File: src/rtl/lcd_bus_pkg.sv
// rtl/lcd_bus_pkg.sv - shared constants, status layout and read FSM states for lcd_bus_slave
package lcd_bus_pkg;

  localparam logic RS_CMD  = 1'b0;
  localparam logic RS_DATA = 1'b1;

  // Status word returned on rs=0 reads
  localparam int STAT_OVF       = 15;
  localparam int STAT_FULL      = 14;
  localparam int STAT_EMPTY     = 13;
  localparam int STAT_COUNT_MSB = 7;
  localparam int STAT_COUNT_LSB = 0;

  typedef enum logic {
    IDLE  = 1'b0,
    DRIVE = 1'b1
  } rd_state_e;

  function automatic logic [15:0] make_status(input logic       ovf,
                                              input logic       full,
                                              input logic       empty,
                                              input logic [7:0] count);
    logic [15:0] s;
    s = '0;
    s[STAT_OVF]                      = ovf;
    s[STAT_FULL]                     = full;
    s[STAT_EMPTY]                    = empty;
    s[STAT_COUNT_MSB:STAT_COUNT_LSB] = count;
    return s;
  endfunction

endpackage

File: src/rtl/lcd_bus_slave_if.sv
// rtl/lcd_bus_slave_if.sv - 16-bit 8080-style LCD bus pins (cs/rs/wr/rd/data)
// master: MCU side, drives strobes and data_i, observes data_o/data_oe
// slave : panel-emulating side, samples strobes, drives data_o/data_oe
interface lcd_bus_slave_if;
  logic        cs;
  logic        rs;
  logic        wr;
  logic        rd;
  logic [15:0] data_i;
  logic [15:0] data_o;
  logic        data_oe;

  modport master (output cs, output rs, output wr, output rd, output data_i,
                  input data_o, input data_oe);
  modport slave  (input cs, input rs, input wr, input rd, input data_i,
                  output data_o, output data_oe);
endinterface

File: src/rtl/lcd_bus_fifo.sv
// rtl/lcd_bus_fifo.sv - synchronous write-word queue with head-hold when empty
// pclk/prst : clock, async active-low reset
// push/push_word : enqueue request (accepted when not full or popping)
// pop : dequeue head (ignored when empty)
// full/empty/count/head : occupancy and head word
module lcd_bus_fifo #(
  parameter int DEPTH = 16,
  parameter int W     = 17
) (
  input  logic                       pclk,
  input  logic                       prst,
  input  logic                       push,
  input  logic [W-1:0]               push_word,
  input  logic                       pop,
  output logic                       full,
  output logic                       empty,
  output logic [$clog2(DEPTH):0]     count,
  output logic [W-1:0]               head
);

  localparam int AW = $clog2(DEPTH);
  localparam int CW = AW + 1;

  logic [W-1:0]  mem [DEPTH];
  logic [AW-1:0] wr_ptr_q, wr_ptr_d;
  logic [AW-1:0] rd_ptr_q, rd_ptr_d;
  logic [CW-1:0] count_q, count_d;
  logic [W-1:0]  last_q, last_d;
  logic          do_push;
  logic          do_pop;

  assign full  = (count_q == CW'(DEPTH));
  assign empty = (count_q == '0);
  assign count = count_q;

  // A full queue still takes a push when the head leaves in the same cycle
  assign do_pop  = pop && !empty;
  assign do_push = push && (!full || do_pop);

  // When drained, keep presenting the most recently popped word
  assign head = empty ? last_q : mem[rd_ptr_q];

  always_comb begin
    wr_ptr_d = wr_ptr_q;
    rd_ptr_d = rd_ptr_q;
    count_d  = count_q;
    last_d   = last_q;
    if (do_push) wr_ptr_d = wr_ptr_q + AW'(1);
    if (do_pop) begin
      rd_ptr_d = rd_ptr_q + AW'(1);
      last_d   = mem[rd_ptr_q];
    end
    case ({do_push, do_pop})
      2'b10:   count_d = count_q + CW'(1);
      2'b01:   count_d = count_q - CW'(1);
      default: count_d = count_q;
    endcase
  end

  always_ff @(posedge pclk or negedge prst) begin
    if (!prst) begin
      wr_ptr_q <= '0;
      rd_ptr_q <= '0;
      count_q  <= '0;
      last_q   <= '0;
    end else begin
      wr_ptr_q <= wr_ptr_d;
      rd_ptr_q <= rd_ptr_d;
      count_q  <= count_d;
      last_q   <= last_d;
    end
  end

  // Storage needs no reset: it is only observed through valid entries
  always_ff @(posedge pclk) begin
    if (do_push) mem[wr_ptr_q] <= push_word;
  end

endmodule

File: src/rtl/lcd_bus_slave.sv
// rtl/lcd_bus_slave.sv - responder end of the 8080 LCD bus: queues MCU writes, answers MCU reads
// pclk/prst : clock, async active-low reset
// bus : LCD pins (slave modport)
// out_valid/out_ready/out_is_data/out_word : queued write words to internal logic
// rd_word/rd_req : word returned on rs=1 reads, pulse when it is latched
// ovf/ovf_clr : sticky overflow flag and its clear
module lcd_bus_slave
  import lcd_bus_pkg::*;
#(
  parameter int FIFO_DEPTH  = 16,
  parameter int SYNC_STAGES = 2
) (
  input  logic            pclk,
  input  logic            prst,
  lcd_bus_slave_if.slave  bus,
  output logic            out_valid,
  input  logic            out_ready,
  output logic            out_is_data,
  output logic [15:0]     out_word,
  input  logic [15:0]     rd_word,
  output logic            rd_req,
  output logic            ovf,
  input  logic            ovf_clr
);

  localparam int CW = $clog2(FIFO_DEPTH) + 1;

  // Strobe synchronizers idle high; rs/data ride a plain pipe of equal length
  logic [SYNC_STAGES-1:0] cs_sync_q, wr_sync_q, rd_sync_q;
  logic [16:0]            dpipe_q [SYNC_STAGES];
  logic                   wr_prev_q, rd_prev_q;

  always_ff @(posedge pclk or negedge prst) begin
    if (!prst) begin
      cs_sync_q <= '1;
      wr_sync_q <= '1;
      rd_sync_q <= '1;
      for (int i = 0; i < SYNC_STAGES; i++) dpipe_q[i] <= '0;
      wr_prev_q <= 1'b1;
      rd_prev_q <= 1'b1;
    end else begin
      cs_sync_q[0] <= bus.cs;
      wr_sync_q[0] <= bus.wr;
      rd_sync_q[0] <= bus.rd;
      dpipe_q[0]   <= {bus.rs, bus.data_i};
      for (int i = 1; i < SYNC_STAGES; i++) begin
        cs_sync_q[i] <= cs_sync_q[i-1];
        wr_sync_q[i] <= wr_sync_q[i-1];
        rd_sync_q[i] <= rd_sync_q[i-1];
        dpipe_q[i]   <= dpipe_q[i-1];
      end
      wr_prev_q <= wr_sync_q[SYNC_STAGES-1];
      rd_prev_q <= rd_sync_q[SYNC_STAGES-1];
    end
  end

  logic        cs_s, wr_s, rd_s, rs_d;
  logic [15:0] data_d;
  logic        wr_rise, rd_fall;

  assign cs_s   = cs_sync_q[SYNC_STAGES-1];
  assign wr_s   = wr_sync_q[SYNC_STAGES-1];
  assign rd_s   = rd_sync_q[SYNC_STAGES-1];
  assign rs_d   = dpipe_q[SYNC_STAGES-1][16];
  assign data_d = dpipe_q[SYNC_STAGES-1][15:0];

  assign wr_rise = wr_s && !wr_prev_q && !cs_s;
  // A read only starts while no write strobe is active
  assign rd_fall = !rd_s && rd_prev_q && !cs_s && wr_s;

  // Write requests are registered once before entering the queue
  logic        push_q, push_d;
  logic [16:0] push_word_q, push_word_d;

  assign push_d      = wr_rise;
  assign push_word_d = wr_rise ? {rs_d, data_d} : push_word_q;

  always_ff @(posedge pclk or negedge prst) begin
    if (!prst) begin
      push_q      <= 1'b0;
      push_word_q <= '0;
    end else begin
      push_q      <= push_d;
      push_word_q <= push_word_d;
    end
  end

  logic          fifo_full, fifo_empty, pop;
  logic [CW-1:0] fifo_count;
  logic [16:0]   fifo_head;

  assign out_valid   = !fifo_empty;
  assign pop         = out_valid && out_ready;
  assign out_is_data = fifo_head[16];
  assign out_word    = fifo_head[15:0];

  lcd_bus_fifo #(
    .DEPTH (FIFO_DEPTH),
    .W     (17)
  ) u_fifo (
    .pclk      (pclk),
    .prst      (prst),
    .push      (push_q),
    .push_word (push_word_q),
    .pop       (pop),
    .full      (fifo_full),
    .empty     (fifo_empty),
    .count     (fifo_count),
    .head      (fifo_head)
  );

  // Overflow: a set in the same cycle as a clear wins
  logic ovf_q, ovf_d, drop;

  assign drop = push_q && fifo_full && !pop;

  always_comb begin
    ovf_d = ovf_q;
    if (drop)         ovf_d = 1'b1;
    else if (ovf_clr) ovf_d = 1'b0;
  end

  always_ff @(posedge pclk or negedge prst) begin
    if (!prst) ovf_q <= 1'b0;
    else       ovf_q <= ovf_d;
  end

  assign ovf = ovf_q;

  logic [15:0] status;
  assign status = make_status(ovf_q, fifo_full, fifo_empty, 8'(fifo_count));

  // Read FSM: the response is frozen at read start and held while driving
  rd_state_e   state_q;
  logic [15:0] data_o_q;
  logic        data_oe_q;
  logic        rd_req_q;

  always_ff @(posedge pclk or negedge prst) begin
    if (!prst) begin
      state_q   <= IDLE;
      data_o_q  <= '0;
      data_oe_q <= 1'b0;
      rd_req_q  <= 1'b0;
    end else begin
      rd_req_q <= 1'b0;
      case (state_q)
        IDLE: begin
          data_oe_q <= 1'b0;
          if (rd_fall) begin
            state_q   <= DRIVE;
            data_oe_q <= 1'b1;
            data_o_q  <= (rs_d == RS_DATA) ? rd_word : status;
            rd_req_q  <= (rs_d == RS_DATA);
          end
        end
        DRIVE: begin
          if (rd_s || cs_s) begin
            state_q   <= IDLE;
            data_oe_q <= 1'b0;
          end
        end
        default: begin
          state_q   <= IDLE;
          data_oe_q <= 1'b0;
        end
      endcase
    end
  end

  assign bus.data_o  = data_o_q;
  assign bus.data_oe = data_oe_q;
  assign rd_req      = rd_req_q;

endmodule
File: src/flat_wrapper.sv
// flat-port wrapper written by rule: the top's interface ports become plain ports
module lcd_bus_slave_flat import lcd_bus_pkg::*;
#(
  parameter int FIFO_DEPTH  = 16,
  parameter int SYNC_STAGES = 2
)
  (pclk, prst, out_valid, out_ready, out_is_data, out_word, rd_word, rd_req, ovf, ovf_clr, bus_cs, bus_rs, bus_wr, bus_rd, bus_data_i, bus_data_o, bus_data_oe);
  lcd_bus_slave_if bus_i ();
  input  logic pclk;
  input  logic prst;
  output logic out_valid;
  input  logic out_ready;
  output logic out_is_data;
  output logic [15:0] out_word;
  input  logic [15:0] rd_word;
  output logic rd_req;
  output logic ovf;
  input  logic ovf_clr;
  input wire logic [$bits(bus_i.cs)-1:0] bus_cs;
  input wire logic [$bits(bus_i.rs)-1:0] bus_rs;
  input wire logic [$bits(bus_i.wr)-1:0] bus_wr;
  input wire logic [$bits(bus_i.rd)-1:0] bus_rd;
  input wire logic [$bits(bus_i.data_i)-1:0] bus_data_i;
  output wire logic [$bits(bus_i.data_o)-1:0] bus_data_o;
  output wire logic [$bits(bus_i.data_oe)-1:0] bus_data_oe;
  assign bus_i.cs = bus_cs;
  assign bus_i.rs = bus_rs;
  assign bus_i.wr = bus_wr;
  assign bus_i.rd = bus_rd;
  assign bus_i.data_i = bus_data_i;
  assign bus_data_o = bus_i.data_o;
  assign bus_data_oe = bus_i.data_oe;
  lcd_bus_slave #(.FIFO_DEPTH(FIFO_DEPTH), .SYNC_STAGES(SYNC_STAGES)) u_core (.pclk(pclk), .prst(prst), .bus(bus_i), .out_valid(out_valid), .out_ready(out_ready), .out_is_data(out_is_data), .out_word(out_word), .rd_word(rd_word), .rd_req(rd_req), .ovf(ovf), .ovf_clr(ovf_clr));
endmodule
File: config.mk
export PLATFORM = asap7
export DESIGN_NAME = lcd_bus_slave_flat
export DESIGN_NICKNAME = d
export VERILOG_FILES = /design/src/rtl/lcd_bus_pkg.sv /design/src/rtl/lcd_bus_slave_if.sv /design/src/rtl/lcd_bus_fifo.sv /design/src/rtl/lcd_bus_slave.sv /design/src/flat_wrapper.sv
export SDC_FILE = /design/constraint.sdc
export NUM_CORES = 1
export LEC_CHECK = 0
export ABC_AREA = 1
export BUFFER_PORTS_ARGS = -buffer_cell BUFx2_ASAP7_75t_R
export CELL_PAD_IN_SITES_DETAIL_PLACEMENT = 0
export CELL_PAD_IN_SITES_GLOBAL_PLACEMENT = 1
export CORE_MARGIN = 1
export CORE_UTILIZATION = 51
export CORNER = WC
export CTS_CLUSTER_DIAMETER = 15
export DETAILED_ROUTE_END_ITERATION = 8
export PLACE_DENSITY_LB_ADDON = 0.08
export SLEW_MARGIN = 5
export SYNTH_ARGS = -nofsm -noshare
export SYNTH_HDL_FRONTEND = slang
export SYNTH_SLANG_ARGS = --single-unit
File: constraint.sdc
# times in ps, capacitances in fF
create_clock -name pclk -period 730 [get_ports pclk]
set_input_delay 109.5 -clock pclk [delete_from_list [all_inputs] [get_ports pclk]]
set_output_delay 109.5 -clock pclk [all_outputs]
set_load 5 [all_outputs]
Word-level counts from Yosys, hierarchy flattened
Memory sizes are Yosys's and may differ from the RTL's.
Index checks and enable logic that the tools add are counted.
{"block": "totals", "register_bits": 110, "latchBits": 0, "mem_bits_rw": 272, "mem_bits_ro": 0, "in_bits": 40, "output_inout_bits": 37, "mem_count": 1}
{"block": "op_classes", "add_sub_neg": 4, "multipliers": 0, "div": 0, "order_cmp": 0, "n_eq_ne": 4, "shifts": 0, "muxes": 14, "n_bitwise": 1, "reduce_logical": 22}
{"memory": "u_core.u_fifo.mem", "depth": 16, "width": 17, "rd": 1, "rd_clocked_by_memory_dff": 0, "write_ports": 1, "line_no": "lcd_bus_fifo.sv:24", "source": "logic [W-1:0] mem [DEPTH];"}
{"op": "17-bit 2-to-1 mux", "count": 1}
{"op": "16-bit 2-to-1 mux", "count": 1}
{"op": "1-bit logical AND", "count": 10}
{"op": "5-bit case mux with 2 select lines", "count": 1}
{"op": "1-bit 2-to-1 mux", "count": 9}
{"op": "4-bit by 1-bit adder with 4-bit output, second input constant", "count": 2}
{"op": "1-bit logical NOT", "count": 6}
{"op": "5-bit by 1-bit adder with 5-bit output, second input constant", "count": 1}
{"op": "5-bit equality test, second input constant", "count": 1}
{"op": "5-bit logical NOT", "count": 1}
{"op": "5-bit by 1-bit subtractor with 5-bit output, second input constant", "count": 1}
{"op": "1-bit case mux with 2 select lines", "count": 2}
{"op": "2-bit nonzero test", "count": 2}
{"op": "2-bit by 1-bit equality test with 1-bit output, second input constant", "count": 1}
{"op": "2-bit equality test, second input constant", "count": 1}
{"op": "1-bit logical OR", "count": 2}
{"op": "2-bit != test, second input constant", "count": 1}
{"op": "2-bit AND reduction", "count": 1}
{"op": "1-bit NOT", "count": 1}

Logic depth before layout (Yosys ltp)
{"block": "logic_depth", "depth_word": 8, "mapped_depth": 12, "depth_no_buf": 12}

Modules after synthesis
A second synthesis with hierarchy kept.
{"block": "unflattened", "cells_unflattened": 2223, "area_unflattened_um2": 293.189}
{"module": "lcd_bus_fifo", "instances": 1, "cells_each": 1951, "area_per_inst_um2": 247.379, "seq_area_each_um2": 90.688}
{"module": "lcd_bus_slave", "instances": 1, "cells_each": 272, "area_per_inst_um2": 45.810, "seq_area_each_um2": 30.326}

Worst setup path after synthesis
No wires, ideal clock.
{"block": "synth_path", "kind": "reg2reg", "start": "register u_core.u_fifo.count_q[3] (netlist: u_core.u_fifo.count[3])", "end": "register u_core.u_fifo.count_q[3] (netlist: u_core.u_fifo.count[3])", "t_arrival_ps": 554.6, "setup_slack_ps": 136.5, "stages_incl_launch_ff": 13, "n_path_buf": 0, "cell_sequence": "DFFASRHQNx1 -> NAND2x2 -> NOR2x1 -> AOI21x1 -> NAND2x1 -> INVx1 -> FAx1 -> INVx1 -> FAx1 -> XNOR2x2 -> AOI21x1 -> AOI21x1 -> AOI21x1"}
{"block": "synth_between", "elab_chain_len": 8}
{"item": "start: declaration", "line_no": "lcd_bus_fifo.sv:27", "source": "logic [CW-1:0] count_q, count_d;"}
{"item": "start signal: assignment", "line_no": "lcd_bus_fifo.sv:69", "source": "count_q <= count_d;"}
{"item": "5-bit logical NOT", "line_no": "lcd_bus_fifo.sv:33", "source": "assign empty = (count_q == '0);"}
{"item": "1-bit logical NOT", "line_no": "lcd_bus_fifo.sv:37, lcd_bus_slave.sv:92"}
{"item": "1-bit logical AND", "line_no": "lcd_bus_slave.sv:93", "source": "assign pop = out_valid && out_ready;"}
{"item": "1-bit logical AND", "line_no": "lcd_bus_fifo.sv:37", "source": "assign do_pop = pop && !empty;"}
{"item": "1-bit logical OR", "line_no": "lcd_bus_fifo.sv:38", "source": "assign do_push = push && (!full || do_pop);"}
{"item": "1-bit logical AND", "line_no": "lcd_bus_fifo.sv:38"}
{"item": "2-bit by 1-bit equality test with 1-bit output / 2-bit equality test (equally long branches)", "line_no": "lcd_bus_fifo.sv:53", "source": "case ({do_push, do_pop})"}
{"item": "5-bit case mux with 2 select lines / 2-bit nonzero test (equally long branches)"}
Parallel ways exist; a longest one is shown, timed or not.
A chain may end at the register's enable or synchronous reset.

Worst setup path in the final report
{"block": "layout_path", "start": "register u_core.u_fifo.rd_ptr_q[0]", "end": "output out_word[5]"}
{"block": "layout_between", "elab_chain_len": 2}
{"item": "start: declaration", "line_no": "lcd_bus_fifo.sv:26", "source": "logic [AW-1:0] rd_ptr_q, rd_ptr_d;"}
{"item": "start signal: assignment", "line_no": "lcd_bus_fifo.sv:68", "source": "rd_ptr_q <= rd_ptr_d;"}
{"item": "memory read 16 x 17 bit"}
{"item": "17-bit 2-to-1 mux", "line_no": "lcd_bus_fifo.sv:41", "source": "assign head = empty ? last_q : mem[rd_ptr_q];"}
{"item": "end: declaration", "line_no": "flat_wrapper.sv:14", "source": "output logic [15:0] out_word;"}
Every way passes these cells.

==> qor.yml <==
outcome:
  status: "completed"
finish:
  antennaDiodeCount: 0
  area_growth_pct: 6.63
  fin_util_pct: 55.3
  layout.cells.non_filler: 2498
  stdcell_area_um2: 309
  final_cell_mix: "616 x OAI21x1, 333 x INVx1, 272 x DFFHQNx1"
  drive_gt1_share_pct: 15.3
  layout_commonest_cell: "OAI21x1"
  fin_nets: 2349
global_route:
  grt_max_degree: 69
  grt_use_total_pct: 11.5
  grt_pass1_vias: 16900
  grt_pass1_wl_um: 9630
  overflow: 0
yosys:
  syn_area_per_cell_um2: 0.134
  synth_seq_cells: 382
  async_flop_share_pct: 28.8
  dominantRegCellSynth: "DFFHQNx1"
  ys_types: 29
  yosysSeqAreaShare_pct: 41.8
  syn_inst: 2164
  yosys_warnings: 1
  netlist_area_um2: 289
place:
  placed_cell_area_um2: 294
  io_buffers: 76
  gp_congestion: 0.555
  place_hpwl_um: 3960
  placed_cells: 2395
  dp_slack_ps: 101
critical_path:
  critPathRequiredTime_ps: 621
  critical_path_class: "flop to output port"
  cp.arrival_ps: 599
  cp-end-kind: "output port"
  slowest_delay_ps: 94
  r2r_slack_ps: 108
  rr_endpoint: "u_core.u_fifo.count[3]$_DFFE_PN0P_"
  path_max_fanout: 8
  path_cells: "BUFx3 -> BUFx2 -> NAND2x2 -> BUFx6f -> OAI21x1 -> AOI211x1 -> NOR2x1 -> NOR2x1 -> AOI21x1 -> BUFx2"
  worst-r2r-cell-count: 12
  endpoint: "out_word[5]"
  cp_slowest_cell: "DFFASRHQNx1"
  rr_startpoint: "u_core.u_fifo.count[3]$_DFFE_PN0P_"
  critPathLaunchType: "flop"
  cp-startpoint: "u_core.u_fifo.rd_ptr_q[0]$_DFFE_PN0P_"
flow_run:
  cap_violations: 0
pwr:
  intPower_mw: 1.35
  p_total_mw: 2.42
  switching_share_pct: 44.2
  powerDensity_nw_per_um2: 7840
  peakVddDrop_uv: 4140
  seq_power_share_pct: 35.3
  power_frac_clock_pct: 15.1
  p_sw_mw: 1.07
  combPwrFrac_pct: 49.6
  leakagePower_nw: 3350
timing:
  setup_viol: 0
  grt_setup_unrepaired: "yes"
  tightest_slew_ps: 263
  setup_ws_ps: 21.9
  fmax_ghz: 1.41
  finalMaxSlewViolations: 0
  finalSetupTns_ps: 0
  hold_violations: 0
  maxSlewHeadroom_pct: 17.7
  fin_worst_skew_ps: 15.6
  period_minus_slack_ps: 708
  finalCritPeriodShare_pct: 97.0
  whs_ps: 17.6
cts:
  clk_path_buf_depth: 3
  cts_made_buffers: 23
  cts.sinks: 382
  clockRootBuffer: "BUFx8"
  cts_tree: "built"
  h-tree-depth: 1
  clock_latency_ps: 138
  clkSlewWorstSetupHoldPaths_ps: 24
hold_path:
  hold_path.class: "primary input to async pin"
routing:
  via_per_inst: 7.56
  antenna_left: 0
  wl_per_cell_um: 2.56
  first_pass_iters: 4
  drc: 0
  routed_wirelength_um: 6400
  vias: 18900
  drt_iter0_drc: 214
floorplanning:
  start_util_pct: 51.8
  die_y_um: 25.8
  die-area_um2: 667
  rows: 87
  ios: 77
  die_w_um: 25.8
  core_area_um2: 558
-- layout make-up --
type                    instances  area (um^2)
repair buffers                200         16.0
flip-flops and latches        382          121
tie cells                     110         4.81
clock inverters                12         1.11
well taps                     174         5.07
fillers                      2902          250
inverters                     341         15.1
multi-input cells            1249          137
clock buffers                  30         7.99
-- power by group through the flow --
stage / Sequential (mW) / Clock, mW / Combinational (mW)
after floorplan: 0.860 / 0 / 1.03
after global placement: 0.872 / 0 / 1.17
after detailed placement: 0.874 / 0 / 1.18
after CTS: 0.855 / 0.370 / 1.19
after global routing: 0.863 / 0.384 / 1.26
final: 0.854 / 0.365 / 1.20
-- cells by family after synthesis --
logic type	share of synthesized area (%)
simple gates	11.5
buf+inv	10.8
flops	41.8
fa+ha+maj	0.141
other cells	0.0151
compound gates	35.3
xor+xnor	0.388
-- metal layers --
metal / vias to the layer above / routed length (um) / share of wire, % / global-route usage (%)
M4: 107 / 490 / 7.7 / 1.79
M3: 855 / 3210 / 50 / 24.3
M5: 0 / 154 / 2.4 / 1.78
M7: - / 0 / 0 / 0
M1: 7078 / - / - / -
M6: 0 / 0 / 0 / 0
M2: 10900 / 2550 / 40 / 27.9
-- synthesized netlist by cell type (6+ instances only) --
cell type    instances  share of area, %
OR2x2               15              0.45
BUFx4f              10              0.40
NOR2x1              60               1.8
DFFASRHQNx1        110                14
DFFHQNx1           272                27
AO22x1               8              0.36
AND3x1              20              0.60
NAND2x1            206               6.2
BUFx6f              21               1.1
BUFx3               36               1.1
XOR2x2               6              0.33
AND2x2              61               1.8
INVx1              339               5.1
AO21x1              18              0.54
AOI21x1            185               7.5
OAI21x1            616                25
BUFx2              124               3.1
OA21x2              10              0.35
AOI211x1            27               1.6
-- timing repair --
item | in CTS | in global routing
setup buffers | 5 | 5
resized for setup | 12 | 20
pin swaps | 0 | 6
endpoints found under the setup margin | 17 | 17
hold buffers | 52 | 0
endpoints found under the hold margin | 39 | 0
-- worst min path at each step --
stage / depth (start not counted) / end / slack, ps
after CTS: 2 / u_core.u_fifo.last_q[7]$_DFFE_PN0P_ / 16
after floorplan: 0 / u_core.cs_sync_q[0]$_DFF_PN1_ / 67
after detailed placement: 1 / u_core.data_d[8]$_DFF_PN0_ / 68
after global placement: 1 / u_core.data_d[8]$_DFF_PN0_ / 68
after global routing: 2 / u_core.u_fifo.last_q[7]$_DFFE_PN0P_ / 13
final: 2 / u_core.u_fifo.last_q[7]$_DFFE_PN0P_ / 18
-- flip-flops by register name (all words and copies together) (netlist names), 2 cells and up --
name	count
u_core.u_fifo.rd_ptr_q	4
u_core.u_fifo.wr_ptr_q	4
u_core.cs_sync_q	2
u_core.u_fifo.last_q	17
u_core.u_fifo.mem	272
u_core.data_d	16
u_core.rd_sync_q	2
u_core.u_fifo.count	5
u_core.wr_sync_q	2
u_core.bus.data_o	16
u_core.dpipe_q	18
u_core.push_word_q	17
-- critical path, delay by kind of cell (launching register included) --
family / cells / cell delay [ps]
AOI/OAI and AO/OA: 3 / 71
buffers and inverters: 4 / 183
DFF: 1 / 94
and+or+nand+nor: 3 / 110
Power figures use the tool's default switching activity.
